**src/rtl/deserializer.sv**
```systemverilog
// Byte-stream deserializer: HEADER, NUM_CHANNELS data bytes, FOOTER -> one parallel frame.
// Latency: frame_data/frame_valid update on the edge that samples the footer byte.
// Backpressure: one-deep output slot; a good frame arriving while the slot is held is dropped (overflow).
module deserializer #(
   parameter logic [7:0] HEADER       = 8'hAA,
   parameter logic [7:0] FOOTER       = 8'hFF,
   parameter int         NUM_CHANNELS = 16
) (
   input  logic                      clk,
   input  logic                      rst,
   input  logic [7:0]                din,
   input  logic                      din_valid,
   output logic [8*NUM_CHANNELS-1:0] frame_data,
   output logic                      frame_valid,
   input  logic                      frame_ready,
   output logic                      frame_err,
   output logic                      overflow,
   output logic [15:0]               frame_count,
   output logic [15:0]               err_count
);

   localparam int               IDX_W    = (NUM_CHANNELS > 1) ? $clog2(NUM_CHANNELS) : 1;
   localparam logic [IDX_W-1:0] LAST_IDX = IDX_W'(NUM_CHANNELS - 1);

   typedef enum logic [1:0] {S_HUNT, S_DATA, S_CHECK} state_t;

   state_t                       r_state;
   state_t                       w_state_nxt;
   logic [IDX_W-1:0]             r_idx;
   logic [IDX_W-1:0]             w_idx_nxt;
   logic [NUM_CHANNELS-1:0][7:0] r_cap;
   logic                         w_cap_we;
   logic                         w_good;
   logic                         w_bad;
   logic                         w_commit;
   logic                         w_drop;

   logic [NUM_CHANNELS-1:0][7:0] r_data;
   logic                         r_valid;
   logic                         r_err;
   logic                         r_ovf;
   logic [15:0]                  r_fcnt;
   logic [15:0]                  r_ecnt;

   // State and channel index register; everything advances only on valid bytes.
   always_ff @(posedge clk or posedge rst) begin
      if (rst) begin
         r_state <= S_HUNT;
         r_idx   <= '0;
      end else begin
         r_state <= w_state_nxt;
         r_idx   <= w_idx_nxt;
      end
   end

   // Next-state decode: hunt for header, collect payload, then judge the footer byte.
   always_comb begin
      w_state_nxt = r_state;
      w_idx_nxt   = r_idx;
      w_cap_we    = 1'b0;
      w_good      = 1'b0;
      w_bad       = 1'b0;
      if (din_valid) begin
         case (r_state)
            S_HUNT: begin
               if (din == HEADER) begin
                  w_idx_nxt   = '0;
                  w_state_nxt = S_DATA;
               end
            end
            S_DATA: begin
               // Marker values inside the payload are plain data; no resync here.
               w_cap_we = 1'b1;
               if (r_idx == LAST_IDX) begin
                  w_state_nxt = S_CHECK;
               end else begin
                  w_idx_nxt = r_idx + 1'b1;
               end
            end
            S_CHECK: begin
               w_state_nxt = S_HUNT;
               if (din == FOOTER) begin
                  w_good = 1'b1;
               end else begin
                  w_bad = 1'b1;
               end
            end
            default: begin
               w_state_nxt = S_HUNT;
            end
         endcase
      end
   end

   // A good frame lands only if the slot is free or being emptied this very cycle.
   assign w_commit = w_good & (~r_valid | frame_ready);
   assign w_drop   = w_good & r_valid & ~frame_ready;

   // Capture buffer is private to reception so frame_data never sees partial frames.
   always_ff @(posedge clk) begin
      if (w_cap_we) begin
         r_cap[r_idx] <= din;
      end
   end

   // Output slot, event pulses and statistics counters.
   always_ff @(posedge clk or posedge rst) begin
      if (rst) begin
         r_data  <= '0;
         r_valid <= 1'b0;
         r_err   <= 1'b0;
         r_ovf   <= 1'b0;
         r_fcnt  <= '0;
         r_ecnt  <= '0;
      end else begin
         r_err <= w_bad;
         r_ovf <= w_drop;
         if (w_commit) begin
            r_data  <= r_cap;
            r_valid <= 1'b1;
            r_fcnt  <= r_fcnt + 16'd1;
         end else if (r_valid && frame_ready) begin
            r_valid <= 1'b0;
         end
         if ((w_bad || w_drop) && (r_ecnt != 16'hFFFF)) begin
            r_ecnt <= r_ecnt + 16'd1;
         end
      end
   end

   assign frame_data  = r_data;
   assign frame_valid = r_valid;
   assign frame_err   = r_err;
   assign overflow    = r_ovf;
   assign frame_count = r_fcnt;
   assign err_count   = r_ecnt;

endmodule
```
**config.mk**
```make
export PLATFORM = asap7
export DESIGN_NAME = deserializer
export DESIGN_NICKNAME = d
export VERILOG_FILES = /design/src/rtl/deserializer.sv
export SDC_FILE = /design/constraint.sdc
export NUM_CORES = 1
export LEC_CHECK = 0
export ABC_CLOCK_PERIOD_IN_PS = 1456
export BUFFER_PORTS_ARGS = -buffer_cell BUFx2_ASAP7_75t_R
export CORE_MARGIN = 1.2
export CORE_UTILIZATION = 35
export CORNER = TC
export DETAILED_ROUTE_END_ITERATION = 6
export PLACE_DENSITY = 0.61
export SLEW_MARGIN = 30
export SYNTH_ARGS = -nofsm -noshare
export SYNTH_HDL_FRONTEND = slang
export SYNTH_SLANG_ARGS = --single-unit
```
**constraint.sdc**
```tcl
# times in ps, capacitances in fF
create_clock -name clk -period 1456 [get_ports clk]
set_input_delay 72.8 -clock clk [delete_from_list [all_inputs] [get_ports clk]]
set_output_delay 72.8 -clock clk [all_outputs]
set_load 0.5 [all_outputs]
```
==> qor.log, run 1 <==
INFO  power_and_ir_drop pwr_density_cell=2526mW/mm2
INFO  critical_path  critPathMaxFanout=68
INFO  critical_path  worst-setup-path-type=flop to flop
INFO  global_route   grt_max_degree=110
INFO  layout         area_delta_synth_final=15.79%
INFO  timing         finalHoldWorstSlack=9.025ps
INFO  global_route   grt_pass1_wl=5510um
INFO  placed_design  detailedPlacementHpwl=2499um
INFO  clock_network  htree_num_levels=1
INFO  critical_path  crit_path_max_delay_family=buffers and inverters
INFO  critical_path  worst-path-buf-inv=4
INFO  die            core=504.6um2
INFO  layout         design.final.nets=1512
INFO  route          totalWireLength=3595um
INFO  clock_network  postCtsSetupRepairBufs=0
INFO  synthesis      synth.distinct_cells=32
INFO  clock_network  cts_max_path_buffers=3
INFO  route          first_pass_iters=4
INFO  route          route.m4.wl=347um
INFO  synthesis      post-synth-top-area-cell=DFFASRHQNx1
INFO  critical_path  endpoint_kind=flop
INFO  synthesis      async_reset_ff_share=56.90%
INFO  synthesis      synth_ff_type=DFFASRHQNx1
INFO  die            rows=83
INFO  power_and_ir_drop peak_supply_drop=1160uV
INFO  route          detailroute.via_count=10910
INFO  route          post_drt_via_cell_ratio=6.507
INFO  clock_network  cts_tree=built
INFO  timing         fmaxAchievable=1.778GHz
INFO  placed_design  port-buffer-count=174
INFO  synthesis      ys_seq_area_share=56.74%
INFO  critical_path  crit_path_top_delay_cell=AND4x1
INFO  critical_path  cp_data_arrival_time=629ps
INFO  critical_path  crit_path_max_incr_delay=114ps
INFO  layout         sequential_cell_area=101.4um2
INFO  synthesis      synth.top_cells.by_area=DFFASRHQNx1 (36%), DFFHQNx1 (21%), OA21x2 (9.8%)
INFO  outcome        status=complete, no violations
INFO  global_route   globalRoute.totalOverflow=0
INFO  timing         final-max-slew-violation-count=0
INFO  die            die_width=25.00um
INFO  clock_network  tritoncts.num_buffers=17
INFO  timing         timing.final.setup_violations=0
INFO  route          m3RoutedLength=1602um
INFO  synthesis      synth_warnings=1
INFO  power_and_ir_drop cellLeakagePower=172.2nW
INFO  timing         timing.final.hold_violations=0
INFO  die            die_height=25.00um
INFO  timing         fin_crit=562.6ps
INFO  global_route   first_global_vias=9743
INFO  route          m2_length=1535um
INFO  placed_design  detailedPlace.worstSlack=824.3ps
INFO  global_route   track_usage=6.897%
INFO  route          postRouteAntennaNets=0
INFO  layout         nFillCells=2396
INFO  synthesis      yosys_register_bits=297
INFO  synthesis      syn_inst=1201
INFO  layout         final_core_util=41.00%
INFO  clock_network  postCtsResizedCells=0
INFO  clock_network  clk_pin_slew=17ps
INFO  route          post_drt_wl_per_cell=2.144um
INFO  layout         num_antenna_cells=0
INFO  worst_hold_path worst_hold_path_type=primary input to flop
INFO  synthesis      synth_top_cells_by_count=NAND2x1 (179), INVx1 (175), OA21x2 (171)
INFO  timing         post-route-worst-setup-slack=893.4ps
INFO  critical_path  cp_cell_sequence=INVx2 > AND3x1 > AND4x1 > BUFx6f > BUFx24 > BUFx3 > OA21x2
INFO  die            top_level_ports=175
INFO  layout         multi_input_gate_area=63.25um2
INFO  timing         tns=0ps
INFO  synthesis      synth.cell_area=178.7um2
INFO  timing         final.setup_skew=10.02ps
INFO  critical_path  worst_setup_path_start_kind=flop
INFO  run            cap_viol_max_count=0
INFO  synthesis      yosys.cell_count.top_type=NAND2x1
INFO  placed_design  gp_congestion=0.5302
INFO  critical_path  critPathRequiredTime=1522ps
INFO  synthesis      mean_area_per_synthesized_cell=0.1488um2
INFO  timing         fin_crit_sh=38.64%
INFO  layout         layout-drive-gt1-share=27.93%
INFO  clock_network  number_of_buffers_inserted_for_hold_repair_after_clock_tree_synthesis=0
INFO  timing         timing.max_slew.rel_slack=36.93%
INFO  clock_network  clk_latency=89ps
INFO  clock_network  clockRootBuffer=BUFx8
INFO  clock_network  numClockSinks=297
INFO  synthesis      synth_top_area_share=35.85%
INFO  route          drcViolationCount=0
INFO  die            floorplan.initialDensity=35.41%
INFO  timing         grt_setup_unrepaired=no
INFO  route          detailedRoute.firstIterationViolations=314
INFO  die            design.die.area=624.8um2
INFO  timing         tightestPinTransition=201.8ps
==> worst register-to-register path: stages (launching register included) <==
cell and delay [ps]:
DFFASRHQNx1 92, INVx2 27, AND3x1 48, AND4x1 115, BUFx6f 46, BUFx24 31, BUFx3 122, OA21x2 61
==> stage by stage <==
| stage | instance area, um2 | cells | total power, mW |
|---|---|---|---|
| 2_1_floorplan | 186.0 | 1369 | 0.3394 |
| 3_3_place_gp | 197.8 | 1641 | 0.3469 |
| 3_5_place_dp | 197.8 | 1641 | 0.3472 |
| 4_1_cts | 204.8 | 1671 | 0.5255 |
| 5_1_grt | 206.9 | 1677 | 0.5391 |
| 6_report | 206.9 | 1677 | 0.5227 |
==> placed cells by master, fill, tap and decap left out, drive strengths merged <==
| cell type | synthesis | final |
|---|---|---|
| AOI22 | 1 | 1 |
| OR3 | 13 | 13 |
| AND4 | 9 | 9 |
| DFFASRHQN | 169 | 169 |
| AO31 | 1 | 1 |
| AO21 | 92 | 92 |
| OAI21 | 4 | 4 |
| TIEHI | 1 | 169 |
| DFFHQN | 128 | 128 |
| XNOR2 | 23 | 23 |
| NAND3 | 3 | 3 |
| AND3 | 14 | 14 |
| AOI21 | 7 | 7 |
| OA21 | 171 | 171 |
| OR2 | 2 | 2 |
| NAND2 | 179 | 179 |
| AND2 | 6 | 6 |
| BUF | 73 | 210 |
| OA211 | 1 | 1 |
| OR4 | 12 | 12 |
| NOR2 | 104 | 104 |
| NOR3 | 1 | 1 |
| INV | 176 | 181 |
| OR5 | 7 | 7 |
| AND5 | 4 | 4 |
==> layout make-up <==
type | instances | area share, %
sequential | 297 | 49.00
tie | 169 | 3.573
clock buffer | 25 | 3.143
clock inverter | 5 | 0.2396
inverter | 176 | 3.749
multi-input combinational | 654 | 30.57
tap | 166 | 2.340
timing repair buffer | 185 | 7.385
==> where the power goes <==
group / internal [mW] / switching (mW)
clock network: 0.0952 / 0.0851
registers: 0.239 / 0.0316
logic: 0.0398 / 0.0315
==> metal layers <==
metal  up-vias  part of all wire, %  track usage (%)
M6           0                0.083                0
M2        6097                   43            17.36
M5           2                  2.9            1.310
M3         532                   45            12.71
M4         108                  9.7            2.615
M7           -                    0                0
M1        4174                    -                -
==> logic make-up after synthesis <==
group | count (synthesis) | share of synthesized area [%]
xor gates and xnor gates | 23 | 2.081
other | 1 | 0.02448
buffers and inverters | 249 | 7.841
and+or+nand+nor | 354 | 18.05
AOI/OAI and AO/OA | 277 | 15.27
DFF | 297 | 56.74
==> sequential cells by signal, summed over array words and instances, names as in the netlist, 2 cells and up <==
signal / count
frame_count: 16
r_idx: 4
err_count: 16
r_cap: 128
frame_data: 128
r_state: 2
==> final timing paths <==
path / from / cells past startpoint / end / slack, ps
worst max-delay path: r_state[1] / 7 / frame_data[36] / 893
worst min-delay path: din_valid / 2 / r_state[0] / 9
worst max register to register: r_state[1] / 7 / frame_data[36] / 893
worst min register to register: err_count[15] / 1 / err_count[15] / 60
max in group asynchronous: rst / 5 / frame_data[38] / 1276
min in group asynchronous: rst / 2 / err_count[11] / 10
No activity file was read; power rests on OpenSTA's default activity.
==> run 2, diff against run 1 <==
--- a/config.mk
+++ b/config.mk
@@ -5,7 +5,7 @@
 export SDC_FILE = /design/constraint.sdc
 export NUM_CORES = 1
 export LEC_CHECK = 0
-export ABC_CLOCK_PERIOD_IN_PS = 1456
+export ABC_CLOCK_PERIOD_IN_PS = 570
 export BUFFER_PORTS_ARGS = -buffer_cell BUFx2_ASAP7_75t_R
 export CORE_MARGIN = 1.2
 export CORE_UTILIZATION = 35
==> constraint.sdc (replaced) <==
# times in ps, capacitances in fF
create_clock -name clk -period 570 [get_ports clk]
set_input_delay 28.5 -clock clk [delete_from_list [all_inputs] [get_ports clk]]
set_output_delay 28.5 -clock clk [all_outputs]
set_load 0.5 [all_outputs]
==> qor.log, run 2 (synthesis results as in run 1) <==
INFO  outcome        status=complete, no violations [unchanged]
INFO  layout         design.final.nets=1524 [was 1512]
INFO  timing         final.setup_skew=8.919ps [was 10.02 ps]
INFO  route          drcViolationCount=0 [unchanged]
INFO  layout         nFillCells=2479 [was 2396]
INFO  critical_path  reg2reg_setup_slack=165ps [was 893 ps]
INFO  timing         fmaxAchievable=2.468GHz [was 1.778 GHz]
INFO  critical_path  reg2reg_from=r_state[1] [unchanged]
INFO  clock_network  postCtsSetupRepairBufs=0 [unchanged]
INFO  critical_path  critPathRequiredTime=637ps [was 1522 ps]
INFO  timing         tns=0ps [unchanged]
INFO  placed_design  detailedPlacementHpwl=2427um [was 2499 um]
INFO  critical_path  critPathMaxFanout=114 [was 68]
INFO  route          route.m4.wl=322um [was 347 um]
INFO  route          totalWireLength=3603um [was 3595 um]
INFO  timing         timing.max_slew.rel_slack=41.08% [was 36.93%]
INFO  route          detailroute.via_count=11020 [was 10910]
INFO  die            top_level_ports=175 [unchanged]
INFO  power_and_ir_drop cellLeakagePower=168.8nW [was 172.2 nW]
INFO  die            core=504.6um2 [unchanged]
INFO  critical_path  critPathLaunch=r_state[1] [unchanged]
INFO  layout         commonest_cells_after_routing_fill_and_taps_aside=BUFx2 (189), NAND2x1 (179), INVx1 (174) [was NAND2x1 (179), INVx1 (174), BUFx2 (174)]
INFO  clock_network  numClockSinks=297 [unchanged]
INFO  route          first_pass_iters=4 [unchanged]
INFO  route          post_drt_via_cell_ratio=6.519 [was 6.507]
INFO  timing         grt_setup_unrepaired=no [unchanged]
INFO  timing         final-max-slew-violation-count=0 [unchanged]
INFO  route          post_drt_wl_per_cell=2.132um [was 2.144 um]
INFO  timing         fin_crit_sh=71.09% [was 38.64%]
INFO  power_and_ir_drop peak_supply_drop=2413uV [was 1160 uV]
INFO  critical_path  endpoint_kind=flop [unchanged]
INFO  layout         mostFrequentLayoutCell=BUFx2 [was NAND2x1]
INFO  critical_path  worstRegToRegCells=5 [was 7]
INFO  clock_network  cts_max_path_buffers=3 [unchanged]
INFO  layout         multi_input_gate_area=63.25um2 [unchanged]
INFO  power_and_ir_drop clock_power_share=34.5% [about the same]
INFO  power_and_ir_drop finalPower=1.334mW [was 0.5227 mW]
INFO  timing         timing.final.hold_violations=0 [unchanged]
INFO  global_route   track_usage=6.855% [was 6.897%]
INFO  die            floorplan.initialDensity=35.41% [unchanged]
INFO  power_and_ir_drop power.switching=0.3809mW [was 0.1483 mW]
INFO  critical_path  worst-setup-path-type=flop to flop [unchanged]
INFO  global_route   grt_max_degree=115 [was 110]
INFO  critical_path  rr_endpoint=frame_data[35] [was frame_data[36]]
INFO  layout         area_delta_synth_final=15.70% [was 15.79%]
INFO  layout         num_antenna_cells=0 [unchanged]
INFO  die            design.die.area=624.8um2 [unchanged]
INFO  timing         fin_crit=405.2ps [was 562.6 ps]
INFO  global_route   grt_pass1_wl=5483um [was 5510 um]
INFO  critical_path  worst_setup_path_start_kind=flop [unchanged]
INFO  route          dr.max_layer_used=M5 [was M6]
INFO  route          m3RoutedLength=1639um [was 1602 um]
INFO  placed_design  port-buffer-count=174 [unchanged]
INFO  power_and_ir_drop p_int=0.9529mW [was 0.3742 mW]
INFO  route          detailedRoute.firstIterationViolations=284 [was 314]
INFO  critical_path  cp-endpoint=frame_data[35] [was frame_data[36]]
INFO  run            cap_viol_max_count=0 [unchanged]
INFO  global_route   globalRoute.totalOverflow=0 [unchanged]
INFO  clock_network  tritoncts.num_buffers=18 [was 17]
INFO  clock_network  clk_latency=87ps [was 89 ps]
INFO  clock_network  cts_tree=built [unchanged]
INFO  power_and_ir_drop pwr_density_cell=6452mW/mm2 [was 2526 mW/mm2]
INFO  global_route   first_global_vias=9861 [was 9743]
INFO  timing         timing.final.setup_violations=0 [unchanged]
INFO  clock_network  clk_pin_slew=17ps [about the same]
INFO  layout         layout-drive-gt1-share=28.54% [was 27.93%]
INFO  route          postRouteAntennaNets=0 [unchanged]
INFO  layout         sequential_cell_area=101.4um2 [unchanged]
INFO  power_and_ir_drop switching_share=28.55% [was 28.37%]
INFO  die            die_height=25.00um [unchanged]
INFO  die            die_width=25.00um [unchanged]
INFO  route          m2_length=1539um [was 1535 um]
INFO  worst_hold_path worst_hold_path_type=primary input to flop [unchanged]
INFO  clock_network  clockRootBuffer=BUFx8 [unchanged]
INFO  clock_network  htree_num_levels=1 [unchanged]
INFO  timing         tightestPinTransition=188.5ps [was 201.8 ps]
INFO  critical_path  cp_data_arrival_time=472ps [was 629 ps]
INFO  die            rows=83 [unchanged]
INFO  power_and_ir_drop pwr-share-comb=13.8% [was 13.7%]
INFO  power_and_ir_drop share_seq_of_total_power=51.7% [was 51.8%]
INFO  placed_design  gp_congestion=0.5370 [was 0.5302]
run 2: changes by cell type in the layout (fill, tap and decap cells not counted):
cell	previous run	this run
BUFx8	5	3
CKINVDCx5p33	0	1
BUFx24	2	0
BUFx12f	1	0
INVx3	2	3
BUFx2	174	189
BUFx10	5	2
BUFx6f	1	2
INVx8	1	0
BUFx4f	1	4
INVx5	0	1
run 2: worst min-delay path by stage:
stage                     slack (ps)  cells after the start       from            end
after floorplan                   37                      1     din[3]      r_cap[11]
after detailed placement          57                      2  din_valid     r_state[0]
after global routing             0.5                      5        rst   err_count[3]
after CTS                        0.4                      2     din[2]      r_cap[18]
after global placement            57                      2        rst  err_count[11]
final                              3                      2     din[4]      r_cap[44]
run 2: timing repair:
item,4_1_cts,5_1_grt
hold endpoints to repair,90,5
gates resized for setup,0,0
hold buffers,12,2
run 2: power by group through the flow:
stage	registers (mW)	clock network, mW	logic [mW]
finish	0.689	0.460	0.185
global route	0.693	0.487	0.195
CTS	0.690	0.469	0.184
detailed placement	0.704	0	0.181
global placement	0.703	0	0.179
floorplan	0.690	0	0.177
run 2: stage by stage:
stage | setup WS (ps) | hold WS, ps | util, % | instances | area [um2]
floorplan | 81.07 | 36.70 | - | 1369 | 186.0
global placement | 185.9 | 57.07 | 39.27 | 1643 | 198.2
detailed placement | 175.8 | 57.49 | 39.27 | 1643 | 198.2
CTS | 177.5 | 0.4049 | 40.88 | 1687 | 206.3
global route | 151.5 | 0.4920 | 40.97 | 1690 | 206.7
finish | 164.8 | 3.443 | 40.97 | 1690 | 206.7
run 2: final cells by class:
| class | count | area share (%) |
|---|---|---|
| flip-flops and latches | 297 | 49.04 |
| multi-input cells | 654 | 30.59 |
| repair buffers | 196 | 7.193 |
| inverters | 176 | 3.752 |
| tie cells | 169 | 3.575 |
| clock buffers | 25 | 3.096 |
| well taps | 166 | 2.341 |
| clock inverters | 7 | 0.4090 |
run 2: routing by layer:
metal  vias to the layer above  track usage, %
M7                           -               0
M6                           0               0
M5                           0           1.356
M4                          97           1.919
M3                         495           13.13
M2                        6226           17.25
M1                        4199               -
run 2: worst max-delay path, stage by stage, from the launching register on:
cell	delay, ps
DFFASRHQNx1	90
INVx2	26
AND3x1	46
AND4x1	65
BUFx10	59
OA21x2	47
==> run 3, diff against run 2 <==
--- a/config.mk
+++ b/config.mk
@@ -5,7 +5,7 @@
 export SDC_FILE = /design/constraint.sdc
 export NUM_CORES = 1
 export LEC_CHECK = 0
-export ABC_CLOCK_PERIOD_IN_PS = 570
+export ABC_CLOCK_PERIOD_IN_PS = 405
 export BUFFER_PORTS_ARGS = -buffer_cell BUFx2_ASAP7_75t_R
 export CORE_MARGIN = 1.2
 export CORE_UTILIZATION = 35
==> constraint.sdc (replaced) <==
# times in ps, capacitances in fF
create_clock -name clk -period 405 [get_ports clk]
set_input_delay 20.25 -clock clk [delete_from_list [all_inputs] [get_ports clk]]
set_output_delay 20.25 -clock clk [all_outputs]
set_load 0.5 [all_outputs]
==> qor.log, run 3 (synthesis results as in run 1) <==
INFO  route          post_drt_wl_per_cell=2.186um [was 2.132 um]
INFO  timing         timing.final.setup_violations=0 [unchanged]
INFO  route          detailedRoute.firstIterationViolations=176 [was 284]
INFO  route          m2_length=1579um [was 1539 um]
INFO  worst_hold_path timing.hold.worst_endpoint=r_cap[40] [was r_cap[44]]
INFO  timing         fmaxAchievable=2.763GHz [was 2.468 GHz]
INFO  route          route.m4.wl=331um [was 322 um]
INFO  worst_hold_path worst_hold_path_type=primary input to flop [unchanged]
INFO  route          first_pass_iters=3 [was 4]
INFO  layout         sequential_cell_area=101.4um2 [unchanged]
INFO  route          postRouteAntennaNets=0 [unchanged]
INFO  timing         fin_crit=362.0ps [was 405.2 ps]
INFO  timing         post-route-worst-setup-slack=43.02ps [was 164.8 ps]
INFO  layout         area_delta_synth_final=17.15% [was 15.70%]
INFO  clock_network  tritoncts.num_buffers=18 [unchanged]
INFO  route          m3RoutedLength=1721um [was 1639 um]
INFO  power_and_ir_drop pwr_density_cell=9329mW/mm2 [was 6452 mW/mm2]
INFO  timing         grt_setup_unrepaired=no [unchanged]
INFO  power_and_ir_drop peak_supply_drop=4180uV [was 2413 uV]
INFO  timing         tightestPinTransition=195.8ps [was 188.5 ps]
INFO  placed_design  detailedPlace.worstSlack=66.99ps [was 175.8 ps]
INFO  critical_path  rr_endpoint=frame_data[39] [was frame_data[35]]
INFO  clock_network  postCtsSetupRepairBufs=0 [unchanged]
INFO  route          dr.max_layer_used=M5 [unchanged]
INFO  outcome        status=complete, no violations [unchanged]
INFO  worst_hold_path cell_depth_of_the_worst_hold_path=3 [was 2]
INFO  clock_network  cts_max_path_buffers=3 [unchanged]
INFO  run            cap_viol_max_count=0 [unchanged]
INFO  timing         timing.final.hold_violations=0 [unchanged]
INFO  power_and_ir_drop cellLeakagePower=173.7nW [was 168.8 nW]
INFO  die            design.die.area=624.8um2 [unchanged]
INFO  layout         multi_input_gate_area=63.25um2 [unchanged]
INFO  global_route   grt_pass1_wl=5640um [was 5483 um]
INFO  die            rows=83 [unchanged]
INFO  timing         final-max-slew-violation-count=0 [unchanged]
INFO  global_route   globalRoute.totalOverflow=0 [unchanged]
INFO  die            die_height=25.00um [unchanged]
INFO  global_route   grt_max_degree=54 [was 115]
INFO  layout         mostFrequentLayoutCell=BUFx2 [unchanged]
INFO  critical_path  critPathLaunch=r_state[0] [was r_state[1]]
INFO  route          detailroute.via_count=11230 [was 11020]
INFO  critical_path  reg2reg_from=r_state[0] [was r_state[1]]
INFO  layout         layout-drive-gt1-share=29.61% [was 28.54%]
INFO  placed_design  gp_congestion=0.5246 [was 0.5370]
INFO  timing         tns=0ps [unchanged]
INFO  placed_design  detailedPlacementHpwl=2507um [was 2427 um]
INFO  clock_network  htree_num_levels=1 [unchanged]
INFO  worst_hold_path min_from=din[0] [was din[4]]
INFO  placed_design  port-buffer-count=174 [unchanged]
INFO  critical_path  critPathMaxFanout=53 [was 114]
INFO  die            floorplan.initialDensity=35.41% [unchanged]
INFO  die            die_width=25.00um [unchanged]
INFO  layout         num_antenna_cells=0 [unchanged]
INFO  layout         design.final.nets=1548 [was 1524]
INFO  clock_network  cts_tree=built [unchanged]
INFO  layout         commonest_cells_after_routing_fill_and_taps_aside=BUFx2 (191), NAND2x1 (179), INVx1 (174) [was BUFx2 (189), NAND2x1 (179), INVx1 (174)]
INFO  clock_network  numClockSinks=297 [unchanged]
INFO  die            top_level_ports=175 [unchanged]
INFO  timing         timing.max_slew.rel_slack=38.80% [was 41.08%]
INFO  die            core=504.6um2 [unchanged]
INFO  critical_path  worst-setup-path-type=flop to flop [unchanged]
INFO  critical_path  worst_setup_path_start_kind=flop [unchanged]
INFO  global_route   track_usage=7.070% [was 6.855%]
INFO  clock_network  clk_latency=90ps [was 87 ps]
INFO  timing         finalHoldWorstSlack=1.924ps [was 3.443 ps]
INFO  clock_network  clk_pin_slew=17ps [about the same]
INFO  critical_path  critPathRequiredTime=471ps [was 637 ps]
INFO  route          totalWireLength=3744um [was 3603 um]
INFO  critical_path  endpoint_kind=flop [unchanged]
INFO  critical_path  reg2reg_setup_slack=43ps [was 165 ps]
INFO  critical_path  worstRegToRegCells=5 [unchanged]
INFO  layout         nFillCells=2445 [was 2479]
INFO  clock_network  clockRootBuffer=BUFx8 [unchanged]
INFO  timing         final.setup_skew=8.325ps [was 8.919 ps]
INFO  route          drcViolationCount=0 [unchanged]
INFO  global_route   first_global_vias=10300 [was 9861]
INFO  critical_path  cp_data_arrival_time=428ps [was 472 ps]
INFO  route          post_drt_via_cell_ratio=6.553 [was 6.519]
INFO  timing         fin_crit_sh=89.38% [was 71.09%]
## run 3: worst max path at each step
| stage | end | cells past startpoint |
|---|---|---|
| after floorplan | frame_count[15] | 5 |
| after global placement | frame_data[33] | 5 |
| after detailed placement | frame_count[15] | 5 |
| after CTS | frame_count[15] | 5 |
| after global routing | frame_data[33] | 5 |
| final | frame_data[39] | 5 |
## run 3: layer usage
metal / GRT usage, % / up-vias
M7: 0 / -
M6: 0 / 0
M5: 1.323 / 0
M2: 17.38 / 6319
M3: 13.78 / 546
M1: - / 4246
M4: 2.193 / 115
## run 3: final cells by class
type | instances | share of cell area (%)
clock buffers | 26 | 3.636
clock inverters | 5 | 0.1950
inverters | 176 | 3.705
multi-input cells | 654 | 30.21
flip-flops and latches | 297 | 48.43
well taps | 166 | 2.312
tie cells | 169 | 3.531
repair buffers | 220 | 7.975
## run 3: metrics by stage
| stage | power, mW | instance area, um2 | std cells | utilization [%] |
|---|---|---|---|---|
| after floorplan | 1.219 | 186.1 | 1369 | - |
| final | 1.953 | 209.3 | 1713 | 41.48 |
| after detailed placement | 1.252 | 200.1 | 1665 | 39.65 |
| after global placement | 1.250 | 200.1 | 1665 | 39.65 |
| after CTS | 1.967 | 209.3 | 1713 | 41.48 |
| after global routing | 2.010 | 209.3 | 1713 | 41.48 |
## run 3: worst max-delay path: stages, from the launching register on
cell         delay, ps
DFFASRHQNx1         92
AND3x1              59
AND4x1              43
BUFx3               30
BUFx6f              34
OA21x2              43
## run 3: where the power goes
part / switching, mW / internal [mW] / total [mW]
clock: 0.312 / 0.405 / 0.717
sequential: 0.112 / 0.860 / 0.973
combinational: 0.117 / 0.146 / 0.263
total: 0.541 / 1.41 / 1.95
## run 3: repair_timing
| item | 4_1_cts | 5_1_grt |
|---|---|---|
| endpoints found under the hold margin | 81 | 0 |
| setup endpoints to repair | 0 | 0 |
| hold buffers | 17 | 0 |
| resized for setup | 0 | 0 |
